--- config.mk ---
export PLATFORM = asap7
export DESIGN_NAME = coin_pulse_conditioner
export DESIGN_NICKNAME = d
export VERILOG_FILES = /design/src/rtl/coin_pulse_conditioner.sv
export SDC_FILE = /design/constraint.sdc
export NUM_CORES = 1
export LEC_CHECK = 0
export BUFFER_PORTS_ARGS = -buffer_cell BUFx2_ASAP7_75t_R
export CAP_MARGIN = 20
export CORE_MARGIN = 3
export CORE_UTILIZATION = 55
export CORNER = BC
export CTS_BUF_LIST = BUFx4_ASAP7_75t_R BUFx8_ASAP7_75t_R
export CTS_CLUSTER_DIAMETER = 30
export CTS_CLUSTER_SIZE = 12
export DETAILED_ROUTE_END_ITERATION = 10
export GPL_TIMING_DRIVEN = 0
export PLACE_DENSITY = 0.81
export RECOVER_POWER = 25
export SLEW_MARGIN = 0
export SYNTH_ARGS = -nofsm -noshare
export SYNTH_HDL_FRONTEND = slang
export SYNTH_SLANG_ARGS = --single-unit
--- constraint.sdc ---
# times in ps, capacitances in fF
create_clock -name clk -period 200 [get_ports clk]
set_clock_uncertainty 5 [all_clocks]
set_input_delay 40 -clock clk [delete_from_list [all_inputs] [get_ports clk]]
set_output_delay 40 -clock clk [all_outputs]
set_load 2 [all_outputs]
--- src/rtl/coin_pulse_conditioner.sv ---
// Coin-slot front end: synchronise, debounce, hold coins during dispense, reject ambiguity/overflow.
// Optional COIN_AUDIT_EN adds saturating total5/total10/rejects counters.
`timescale 1ns/1ps
module coin_pulse_conditioner #(
    parameter int unsigned DEBOUNCE_CYCLES = 4
) (
    input  logic       clk,
    input  logic       rst,
    input  logic       coin5_raw,
    input  logic       coin10_raw,
    input  logic       dispense,
    output logic       coin5,
    output logic       coin10,
    output logic       coin_reject,
    output logic       pending
`ifdef COIN_AUDIT_EN
   ,output logic [7:0] total5,
    output logic [7:0] total10,
    output logic [7:0] rejects
`endif
);

    localparam int unsigned CNT_W = $clog2(DEBOUNCE_CYCLES + 1);

    typedef enum logic [1:0] {IDLE, PRESS_CHK, HELD, REL_CHK} ch_state_e;

    logic [1:0]       sync5, sync10;
    logic [1:0]       s_c;
    logic [1:0]       ev_c;
    ch_state_e        st_q  [2];
    ch_state_e        st_d  [2];
    logic [CNT_W-1:0] cnt_q [2];
    logic [CNT_W-1:0] cnt_d [2];

    logic slot_type;
    logic coin5_d, coin10_d, reject_d, slot_valid_d, slot_type_d, release_c;

    // Two-flop synchronisers; bit 0 = coin5, bit 1 = coin10
    always_ff @(posedge clk or posedge rst) begin
        if (rst) begin
            sync5  <= '0;
            sync10 <= '0;
        end else begin
            sync5  <= {sync5[0], coin5_raw};
            sync10 <= {sync10[0], coin10_raw};
        end
    end

    assign s_c = {sync10[1], sync5[1]};

    always_ff @(posedge clk or posedge rst) begin
        if (rst) begin
            for (int i = 0; i < 2; i++) begin
                st_q[i]  <= IDLE;
                cnt_q[i] <= '0;
            end
        end else begin
            for (int i = 0; i < 2; i++) begin
                st_q[i]  <= st_d[i];
                cnt_q[i] <= cnt_d[i];
            end
        end
    end

    // Debounce FSMs; the press event is combinational so the registered output lands at k+D+2
    always_comb begin
        for (int i = 0; i < 2; i++) begin
            st_d[i]  = st_q[i];
            cnt_d[i] = cnt_q[i];
            ev_c[i]  = 1'b0;
            unique case (st_q[i])
                IDLE: begin
                    if (s_c[i]) begin
                        st_d[i]  = PRESS_CHK;
                        cnt_d[i] = CNT_W'(1);
                    end
                end
                PRESS_CHK: begin
                    if (!s_c[i]) begin
                        st_d[i]  = IDLE;
                        cnt_d[i] = '0;
                    end else if (cnt_q[i] == CNT_W'(DEBOUNCE_CYCLES)) begin
                        st_d[i]  = HELD;
                        cnt_d[i] = '0;
                        ev_c[i]  = 1'b1;
                    end else begin
                        cnt_d[i] = cnt_q[i] + CNT_W'(1);
                    end
                end
                HELD: begin
                    if (!s_c[i]) begin
                        st_d[i]  = REL_CHK;
                        cnt_d[i] = CNT_W'(1);
                    end
                end
                REL_CHK: begin
                    if (s_c[i]) begin
                        st_d[i]  = HELD;
                        cnt_d[i] = '0;
                    end else if (cnt_q[i] == CNT_W'(DEBOUNCE_CYCLES)) begin
                        st_d[i]  = IDLE;
                        cnt_d[i] = '0;
                    end else begin
                        cnt_d[i] = cnt_q[i] + CNT_W'(1);
                    end
                end
                default: begin
                    st_d[i]  = IDLE;
                    cnt_d[i] = '0;
                end
            endcase
        end
    end

    // Slot arbitration; a release and a new store may share a cycle so the slot never looks free twice
    always_comb begin
        coin5_d      = 1'b0;
        coin10_d     = 1'b0;
        reject_d     = 1'b0;
        slot_valid_d = pending;
        slot_type_d  = slot_type;
        release_c    = pending && !dispense;

        if (release_c) begin
            coin5_d      = !slot_type;
            coin10_d     = slot_type;
            slot_valid_d = 1'b0;
        end

        if (ev_c == 2'b11) begin
            reject_d = 1'b1;
        end else if (ev_c != 2'b00) begin
            if (!pending && !dispense) begin
                coin5_d  = ev_c[0];
                coin10_d = ev_c[1];
            end else if (!pending || release_c) begin
                slot_valid_d = 1'b1;
                slot_type_d  = ev_c[1];
            end else begin
                reject_d = 1'b1;
            end
        end
    end

    always_ff @(posedge clk or posedge rst) begin
        if (rst) begin
            coin5       <= 1'b0;
            coin10      <= 1'b0;
            coin_reject <= 1'b0;
            pending     <= 1'b0;
            slot_type   <= 1'b0;
        end else begin
            coin5       <= coin5_d;
            coin10      <= coin10_d;
            coin_reject <= reject_d;
            pending     <= slot_valid_d;
            slot_type   <= slot_type_d;
        end
    end

`ifdef COIN_AUDIT_EN
    // Saturating counts of issued pulses
    always_ff @(posedge clk or posedge rst) begin
        if (rst) begin
            total5  <= '0;
            total10 <= '0;
            rejects <= '0;
        end else begin
            if (coin5 && total5 != 8'hFF)         total5  <= total5 + 8'd1;
            if (coin10 && total10 != 8'hFF)       total10 <= total10 + 8'd1;
            if (coin_reject && rejects != 8'hFF)  rejects <= rejects + 8'd1;
        end
    end
`endif

endmodule

==> results.py, run 1 <==
metrics = {
    "status": {
        "status": "finished clean",
    },
    "logic_synthesis": {
        "synth_compound_area_frac": 0.144,
        "seq_area_frac_synth": 0.512,
        "yosys_register_bits": 19,
        "synth_xor_area_frac": 0.0913,
        "synth_area_per_cell_um2": 0.150,
        "synthAdderAreaFrac": 0.00934,
        "ys_types": 24,
        "syn_inst": 94,
        "synth_comb_area_leader": "simple AND/OR/NAND/NOR gates",
        "ys_warn_count": 1,
        "netlist_area_um2": 14.1,
        "synth-simple-area-share": 0.165,
    },
    "critical_path": {
        "slowest_delay_ps": 56,
        "startpoint_type": "flop",
        "worstPathArrival_ps": 138,
        "critical_path.cell_chain": "INVx1, BUFx2",
        "required_ps": 155,
        "end_kind": "output pin",
        "rrSetupSlack_ps": 24,
        "path_class": "flop to output pin",
        "critPathMaxFanout": 5,
        "crit_slowest_cell": "DFFASRHQNx1",
    },
    "cts": {
        "clock_path_buffers": 2,
        "path_clk_slew_ps": 16,
        "cts_sinks": 19,
        "clk_latency_ps": 38,
        "cts_buffers": 3,
        "cts_resized": 0,
        "root_buffer": "BUFx4",
        "htreeDepth": 1,
        "tritoncts": "done",
    },
    "power": {
        "power.leakage_nw": 8.16,
        "power_frac_comb": 0.418,
        "clock_power_share": 0.172,
        "p_sw_frac": 0.348,
        "p_int_w": 0.000346,
        "peakVddDrop_v": 0.0114,
        "pwr_density_cell_nw_per_um2": 31300,
        "p_switching_w": 0.000185,
        "seq_power_share": 0.410,
    },
    "cells_and_area": {
        "num-fill-cells": 115,
        "area_delta_synth_final_pct": 20.7,
        "finalNonFillerCells": 160,
        "multi_input_comb_area_um2": 5.76,
        "fin_nets": 132,
        "final_cell_area_um2": 17.0,
        "n_antenna_cell": 0,
        "drive_gt1_frac": 0.341,
        "seqCellArea_um2": 7.20,
    },
    "floorplanning": {
        "die_w_um": 11.1,
        "start_util": 0.610,
        "die_h_um": 11.1,
        "row_count": 17,
        "core_area_um2": 23.1,
        "io_pins": 9,
        "die_area_um2": 122,
    },
    "placement": {
        "hpwl_um": 163,
        "io_buffers": 8,
        "dp.cells": 154,
        "placed_area_um2": 16.4,
        "gp_congestion": 0.485,
    },
    "global_routing": {
        "grt_first_pass_wirelength_um": 359,
        "grt_pass1_vias": 856,
        "grt_max_degree": 20,
        "grtUsageTotal": 0.0218,
        "grt-ovfl-total": 0,
    },
    "hold_path": {
        "min_path_type": "primary input to flop",
    },
    "timing": {
        "maxSlewViolCount": 0,
        "worst_pin_slew_ps": 113,
        "min_period_ps": 183,
        "fmax_ghz": 5.46,
        "setup_tns_ps": 0,
        "setup_viol": 0,
        "layout_worst_path_cycle_share": 0.916,
        "rsz0062_at_grt": "false",
        "slew_headroom": 0.647,
        "hold_viol_final": 0,
    },
    "routing": {
        "drtAntennaViolNets": 0,
        "first_iter_violations": 4,
        "dr.pass1.iters": 2,
        "drc": 0,
        "vias_per_cell": 5.39,
        "wl_per_cell_um": 1.26,
        "m4_length_um": 18,
        "vias": 863,
        "dr_wl_m3_um": 100,
        "wl_m2_um": 76,
        "drt-total-wl_um": 202,
    },
    "job": {
        "cap_violations": 0,
    },
}
==> power groups by stage <==
stage	combinational, W	sequential [W]	clock (W)
global route	0.000232	0.000221	0.0000955
detailed placement	0.000221	0.000221	0
finish	0.000222	0.000218	0.0000913
CTS	0.000223	0.000218	0.0000912
global placement	0.000216	0.000220	0
floorplan	0.000204	0.000216	0
==> stage by stage <==
step / setup slack [ps] / util / total power [W] / hold slack, ps
2_1_floorplan: 33.9 / - / 0.000420 / 25.0
6_report: 16.8 / 0.736 / 0.000532 / 6.31
4_1_cts: 16.4 / 0.736 / 0.000532 / 6.17
3_5_place_dp: 27.9 / 0.712 / 0.000442 / 27.1
3_3_place_gp: 28.4 / 0.712 / 0.000436 / 26.5
5_1_grt: 13.4 / 0.736 / 0.000549 / 5.59
==> cells by family after synthesis <==
| group | count (synthesis) |
|---|---|
| simple gates | 25 |
| buf+inv | 22 |
| flops | 19 |
| compound gates | 18 |
| xor+xnor | 8 |
| fa+ha+maj | 1 |
| other cells | 1 |
==> worst max-delay path: cells and delay by family (launching register included) <==
kind	cells	cell delay, ps
buffers and inverters	2	44
DFF	1	56
==> sequential cells by signal, summed over array words and instances (netlist names) <==
register / cells
slot_type: 1
sync5: 2
pending: 1
coin5: 1
coin10: 1
sync10: 2
st_q: 4
coin_reject: 1
cnt_q: 6
==> Yosys cell counts <==
| cell | n | area [um^2] |
|---|---|---|
| AND2x2 | 4 | 0.350 |
| OR2x2 | 2 | 0.175 |
| AOI21x1 | 2 | 0.233 |
| DFFASRHQNx1 | 19 | 7.20 |
| MAJx2 | 1 | 0.131 |
| XNOR2x2 | 4 | 0.642 |
| AND4x1 | 1 | 0.102 |
| BUFx3 | 2 | 0.175 |
| AOI22x1 | 1 | 0.146 |
| OA31x2 | 1 | 0.219 |
| NOR2x1 | 2 | 0.175 |
| NAND2x1 | 6 | 0.525 |
| OR3x4 | 1 | 0.131 |
| XOR2x2 | 4 | 0.642 |
| INVx1 | 20 | 0.875 |
| AND4x2 | 1 | 0.117 |
| AND3x1 | 5 | 0.437 |
| AO21x1 | 5 | 0.437 |
| OR5x2 | 1 | 0.131 |
| OA211x2 | 4 | 0.467 |
| OAI21x1 | 1 | 0.117 |
| OA21x2 | 4 | 0.408 |
| OR3x1 | 2 | 0.175 |
| TIEHIx1 | 1 | 0.0437 |
==> layout make-up <==
cell class                 count  area share
buffer                         2      0.0103
timing repair buffer          10      0.0430
clock buffer                   4      0.0241
tap                           34      0.0584
tie                           19      0.0490
sequential                    19       0.424
multi-input combinational     52       0.339
inverter                      20      0.0515
==> path summary, 6_finish.rpt <==
| kind | startpoint | endpoint | cells after the start |
|---|---|---|---|
| min in group asynchronous | rst | cnt_q[4] | 2 |
| max in group asynchronous | rst | coin5 | 2 |
| hold reg to reg | sync10[0] | sync10[1] | 1 |
| hold / removal | coin10_raw | sync10[0] | 2 |
| setup / recovery | pending | pending | 2 |
| setup reg to reg | st_q[0] | pending | 4 |
==> routing by layer <==
layer | global-route usage | share of wire | vias up
M1 | - | - | 343
M2 | 0.0417 | 0.38 | 488
M3 | 0.0435 | 0.50 | 25
M4 | 0.0136 | 0.089 | 7
M5 | 0.00786 | 0.035 | 0
M6 | 0 | 0 | 0
M7 | 0 | 0 | -
==> repair_timing <==
action / in CTS / in global routing
endpoints found under the setup margin: 0 / 0
endpoints found under the hold margin: 2 / 0
setup buffers: 0 / 0
hold buffers: 2 / 0
==> layout by cell type, fill, tap and decap left out, types with 4 or more instances in the layout <==
cell type / synthesis / final
XNOR2x2: 4 / 4
AO21x1: 5 / 5
OA211x2: 4 / 4
XOR2x2: 4 / 4
AND3x1: 5 / 5
TIEHIx1: 1 / 19
DFFASRHQNx1: 19 / 19
AND2x2: 4 / 4
NAND2x1: 6 / 6
BUFx2: 0 / 10
BUFx4: 0 / 4
OA21x2: 4 / 4
INVx1: 20 / 20
No activity file was read; power rests on OpenSTA's default activity.
==> run 2: changes to the inputs <==
--- a/config.mk
+++ b/config.mk
@@ -7,7 +7,7 @@
 export LEC_CHECK = 0
 export BUFFER_PORTS_ARGS = -buffer_cell BUFx2_ASAP7_75t_R
 export CAP_MARGIN = 20
-export CORE_MARGIN = 3
+export CORE_MARGIN = 0.75
 export CORE_UTILIZATION = 55
 export CORNER = BC
 export CTS_BUF_LIST = BUFx4_ASAP7_75t_R BUFx8_ASAP7_75t_R
==> run 2 against run 1 <==
Net effect: core utilization is 3.9 points lower; via count shrank 2.1%; register-to-register slack better by 3 ps; maximum frequency fell by 0.53%; cell area grew 0.34%; wire length down 9.4%; clock power shrank 2%; combinational power barely moved; global-route usage rose by 3.9 points; worst hold slack got worse by 0.12 ps; sequential share of layout area shrank 0.15 points; flip-flop and latch count is the same; critical path type unchanged; critical endpoint unchanged; largest power group unchanged.
==> results.py, run 2 (same netlist as run 1, synthesis figures left out) <==
metrics = {
    "routing": {
        "vias": 845,
        "wl_m2_um": 71,
        "drtAntennaViolNets": 0,
        "dr_wl_m3_um": 95,
        "wl_per_cell_um": 1.13,
        "vias_per_cell": 5.22,
        "drc": 0,
        "drt-total-wl_um": 183,
        "first_iter_violations": 7,
        "dr.pass1.iters": 3,
        "m4_length_um": 12,
    },
    "global_routing": {
        "grt_most_used_layer": "M2",
        "grt_max_degree": 20,
        "grt-ovfl-total": 0,
        "grt_pass1_vias": 818,
        "grt_util_m3": 0.121,
        "grtUsageTotal": 0.0605,
        "grt_first_pass_wirelength_um": 322,
        "m4_usage": 0.0230,
        "use_m2": 0.129,
    },
    "placement": {
        "gp_congestion": 0.496,
        "pre_cts_ws_ps": 28.4,
        "hpwl_um": 145,
        "io_buffers": 8,
        "dp.cells": 156,
    },
    "timing": {
        "slew_headroom": 0.640,
        "layout_worst_path_cycle_share": 0.921,
        "min_period_ps": 184,
        "fin_ws_ps": 15.8,
        "maxSlewViolCount": 0,
        "setup_viol": 0,
        "worst_pin_slew_ps": 115,
        "setup_tns_ps": 0,
        "rsz0062_at_grt": "false",
        "hold_viol_final": 0,
        "fmax_ghz": 5.43,
    },
    "status": {
        "status": "finished clean",
    },
    "floorplanning": {
        "die_w_um": 6.56,
        "row_count": 18,
        "io_pins": 9,
        "die_h_um": 6.56,
        "core_area_um2": 24.4,
        "start_util": 0.576,
        "die_area_um2": 43.0,
    },
    "cells_and_area": {
        "utilization": 0.698,
        "largest_reg_flops": 6,
        "fin_nets": 132,
        "n_antenna_cell": 0,
        "final_cell_mix": "20 x INVx1, 19 x DFFASRHQNx1, 19 x TIEHIx1",
        "reg.largest.list": "cnt_q (6), st_q (4)",
        "layout_commonest_cell": "INVx1",
        "area_delta_synth_final_pct": 21.2,
        "drive_gt1_frac": 0.341,
        "finalNonFillerCells": 162,
        "regMostFlops": "cnt_q",
        "num-fill-cells": 115,
    },
    "cts": {
        "path_clk_slew_ps": 16,
        "clk_latency_ps": 38,
        "cts_sinks": 19,
        "clock_path_buffers": 2,
        "cts_buffers": 3,
        "cts_resized": 0,
        "root_buffer": "BUFx4",
        "htreeDepth": 1,
        "postCtsSetupBuffers": 0,
        "tritoncts": "done",
    },
    "power": {
        "peakVddDrop_v": 0.0149,
        "power.leakage_nw": 8.16,
        "pwr_density_cell_nw_per_um2": 31100,
    },
    "critical_path": {
        "rrSetupSlack_ps": 26,
        "end_kind": "output pin",
        "ff2ff_path_depth": 4,
        "endpoint": "pending",
        "startpoint_type": "flop",
        "required_ps": 155,
        "r2r-end": "pending",
        "cp-startpoint": "pending",
        "worstPathArrival_ps": 139,
        "reg2reg_from": "st_q[0]",
        "critPathMaxFanout": 5,
        "path_class": "flop to output pin",
    },
    "hold_path": {
        "min_path_type": "primary input to flop",
    },
    "job": {
        "cap_violations": 0,
    },
}
run 2: cell counts in the layout (fill, tap and decap cells not counted):
No cell type changed its count.
run 2: timing repair:
action                                 4_1_cts  5_1_grt
endpoints found under the hold margin        2        0
setup endpoints to repair                    0        0
hold buffers                                 2        0
run 2: worst min path at each step:
stage,end,cells after the start,startpoint
after floorplan,sync10[0],0,coin10_raw
after global placement,sync5[1],1,sync5[0]
after detailed placement,sync5[1],1,sync5[0]
after CTS,sync5[0],2,coin5_raw
after global routing,sync5[0],2,coin5_raw
final,sync5[0],2,coin5_raw
run 2: where the power goes:
| group | switching (W) | internal [W] |
|---|---|---|
| clock network | 0.0000418 | 0.0000478 |
| logic | 0.000101 | 0.000122 |
| registers | 0.0000408 | 0.000176 |
| total | 0.000184 | 0.000347 |
run 2: per-layer routing:
metal / up-vias / share of wire
M5: 0 / 0.022
M7: - / 0
M1: 343 / -
M2: 469 / 0.39
M4: 5 / 0.066
M3: 28 / 0.52
M6: 0 / 0
run 2: metrics by stage:
stage	instance area, um^2	power [W]	hold slack (ps)
2_1_floorplan	14.8	0.000420	25.0
3_3_place_gp	16.5	0.000436	26.2
3_5_place_dp	16.5	0.000442	26.6
4_1_cts	17.0	0.000531	6.09
5_1_grt	17.0	0.000548	5.58
6_report	17.0	0.000530	6.19
run 2: layout make-up:
class,count,area [um^2],share of cell area
Timing Repair Buffer,10,0.729,0.0428
Sequential cell,19,7.20,0.423
Inverter,20,0.875,0.0514
Tap cell,36,1.05,0.0616
Multi-Input combinational cell,52,5.76,0.338
Tie cell,19,0.831,0.0488
Buffer,2,0.175,0.0103
Clock buffer,4,0.408,0.0240
run 2: worst max-delay path, cell delays in order (launching register included):
cell and delay (ps):
DFFASRHQNx1 57, INVx1 24, BUFx2 20
==> run 3: changes to the inputs <==
--- a/config.mk
+++ b/config.mk
@@ -15,7 +15,7 @@
 export CTS_CLUSTER_SIZE = 12
 export DETAILED_ROUTE_END_ITERATION = 10
 export GPL_TIMING_DRIVEN = 0
-export PLACE_DENSITY = 0.81
+export PLACE_DENSITY = 0.77
 export RECOVER_POWER = 25
 export SLEW_MARGIN = 0
 export SYNTH_ARGS = -nofsm -noshare
==> run 3 against run 2 <==
Net effect: flip-flop and latch count is the same; count of clock-buffer cells in the layout is the same; die area unchanged; first-iteration DRC count grew 140%; global-route usage grew 0.31 points; critical path depth did not move; maximum frequency is 0.45% lower; wire length is 6.0% higher; worst setup slack worse by 0.83 ps; clock power hardly changed; core utilization unchanged; register-to-register slack got worse by 2 ps; largest power group unchanged; highest routed layer unchanged.
==> results.py, run 3 (same netlist as run 1, synthesis figures left out) <==
metrics = {
    "job": {
        "cap_violations": 0,
    },
    "cells_and_area": {
        "n_antenna_cell": 0,
        "final_cell_area_um2": 17.0,
        "regMostFlops": "cnt_q",
        "fin_nets": 132,
        "largest_reg_flops": 6,
        "drive_gt1_frac": 0.341,
        "final_cell_mix": "20 x INVx1, 19 x DFFASRHQNx1, 19 x TIEHIx1",
        "layout_commonest_cell": "INVx1",
        "reg.largest.list": "cnt_q (6), st_q (4)",
        "area_delta_synth_final_pct": 21.2,
    },
    "global_routing": {
        "grt_pass1_vias": 816,
        "grt_max_degree": 20,
        "grt_first_pass_wirelength_um": 341,
        "grtUsageTotal": 0.0636,
        "grt-ovfl-total": 0,
    },
    "timing": {
        "layout_worst_path_cycle_share": 0.925,
        "setup_tns_ps": 0,
        "worst_pin_slew_ps": 115,
        "rsz0062_at_grt": "false",
        "fin_hold_ws_ps": 6.30,
        "maxSlewViolCount": 0,
        "slew_headroom": 0.642,
        "fmax_ghz": 5.40,
        "fin_ws_ps": 15.0,
        "hold_viol_final": 0,
        "min_period_ps": 185,
        "setup_viol": 0,
    },
    "routing": {
        "wl_per_cell_um": 1.20,
        "vias_per_cell": 5.43,
        "drc": 0,
        "drtAntennaViolNets": 0,
        "first_iter_violations": 17,
        "vias": 879,
        "dr.pass1.iters": 2,
        "drt-total-wl_um": 194,
    },
    "critical_path": {
        "crit_slowest_cell": "DFFASRHQNx1",
        "critical_path.cell_chain": "INVx1, BUFx2",
        "startpoint_type": "flop",
        "slowest_delay_ps": 57,
        "required_ps": 155,
        "path_buf_inv": 2,
        "path_class": "flop to output pin",
        "crit_family": "flip-flops",
        "critPathMaxFanout": 5,
        "worstPathArrival_ps": 140,
        "end_kind": "output pin",
    },
    "floorplanning": {
        "core_area_um2": 24.4,
        "start_util": 0.576,
        "io_pins": 9,
        "die_h_um": 6.56,
        "die_area_um2": 43.0,
        "die_w_um": 6.56,
        "row_count": 18,
    },
    "placement": {
        "hpwl_um": 151,
        "placed_area_um2": 16.5,
        "pre_cts_ws_ps": 27.5,
        "gp_congestion": 0.482,
        "io_buffers": 8,
    },
    "cts": {
        "path_clk_slew_ps": 16,
        "cts_sinks": 19,
        "htreeDepth": 1,
        "clk_latency_ps": 38,
        "root_buffer": "BUFx4",
        "cts_resized": 0,
        "clock_path_buffers": 2,
        "tritoncts": "done",
        "cts_buffers": 3,
    },
    "power": {
        "peakVddDrop_v": 0.0116,
        "pwr_density_cell_nw_per_um2": 31200,
        "power.leakage_nw": 8.16,
    },
    "hold_path": {
        "min_path_type": "primary input to flop",
    },
    "status": {
        "status": "finished clean",
    },
}
-- run 3: repair_timing --
action                                 CTS  global route
setup buffers                            0             0
hold buffers                             2             0
setup endpoints to repair                0             0
endpoints found under the hold margin    2             0
-- run 3: final cells by class --
type / count / area, um^2
Fill cell: 132 / 7.38
Buffer: 2 / 0.175
Sequential cell: 19 / 7.20
Tap cell: 36 / 1.05
Timing Repair Buffer: 10 / 0.729
Multi-Input combinational cell: 52 / 5.76
Tie cell: 19 / 0.831
Clock buffer: 4 / 0.408
Inverter: 20 / 0.875
-- run 3: per-layer routing --
| layer | routed length, um | GRT usage |
|---|---|---|
| M7 | 0 | 0 |
| M6 | 0 | 0 |
| M5 | 4 | 0.0197 |
| M4 | 13 | 0.0160 |
| M3 | 104 | 0.134 |
| M2 | 71 | 0.141 |
-- run 3: worst paths after layout --
path / from / to / slack, ps / depth (start not counted)
setup / recovery: pending / pending / 15 / 2
max in group asynchronous: rst / coin_reject / 149 / 2
hold reg to reg: sync10[0] / sync10[1] / 27 / 1
hold / removal: coin10_raw / sync10[0] / 6 / 2
min in group asynchronous: rst / st_q[1] / 20 / 2
setup reg to reg: st_q[0] / pending / 24 / 4
-- run 3: power breakdown --
part	internal (W)	switching (W)
Clock	0.0000478	0.0000419
Combinational	0.000122	0.000100
Sequential	0.000177	0.0000423
Total	0.000346	0.000185
-- run 3: through the flow --
step / utilization / cells / total power, W
after floorplan: - / 112 / 0.000420
after global placement: 0.675 / 156 / 0.000436
after detailed placement: 0.675 / 156 / 0.000442
after CTS: 0.698 / 162 / 0.000531
after global routing: 0.698 / 162 / 0.000550
final: 0.698 / 162 / 0.000531
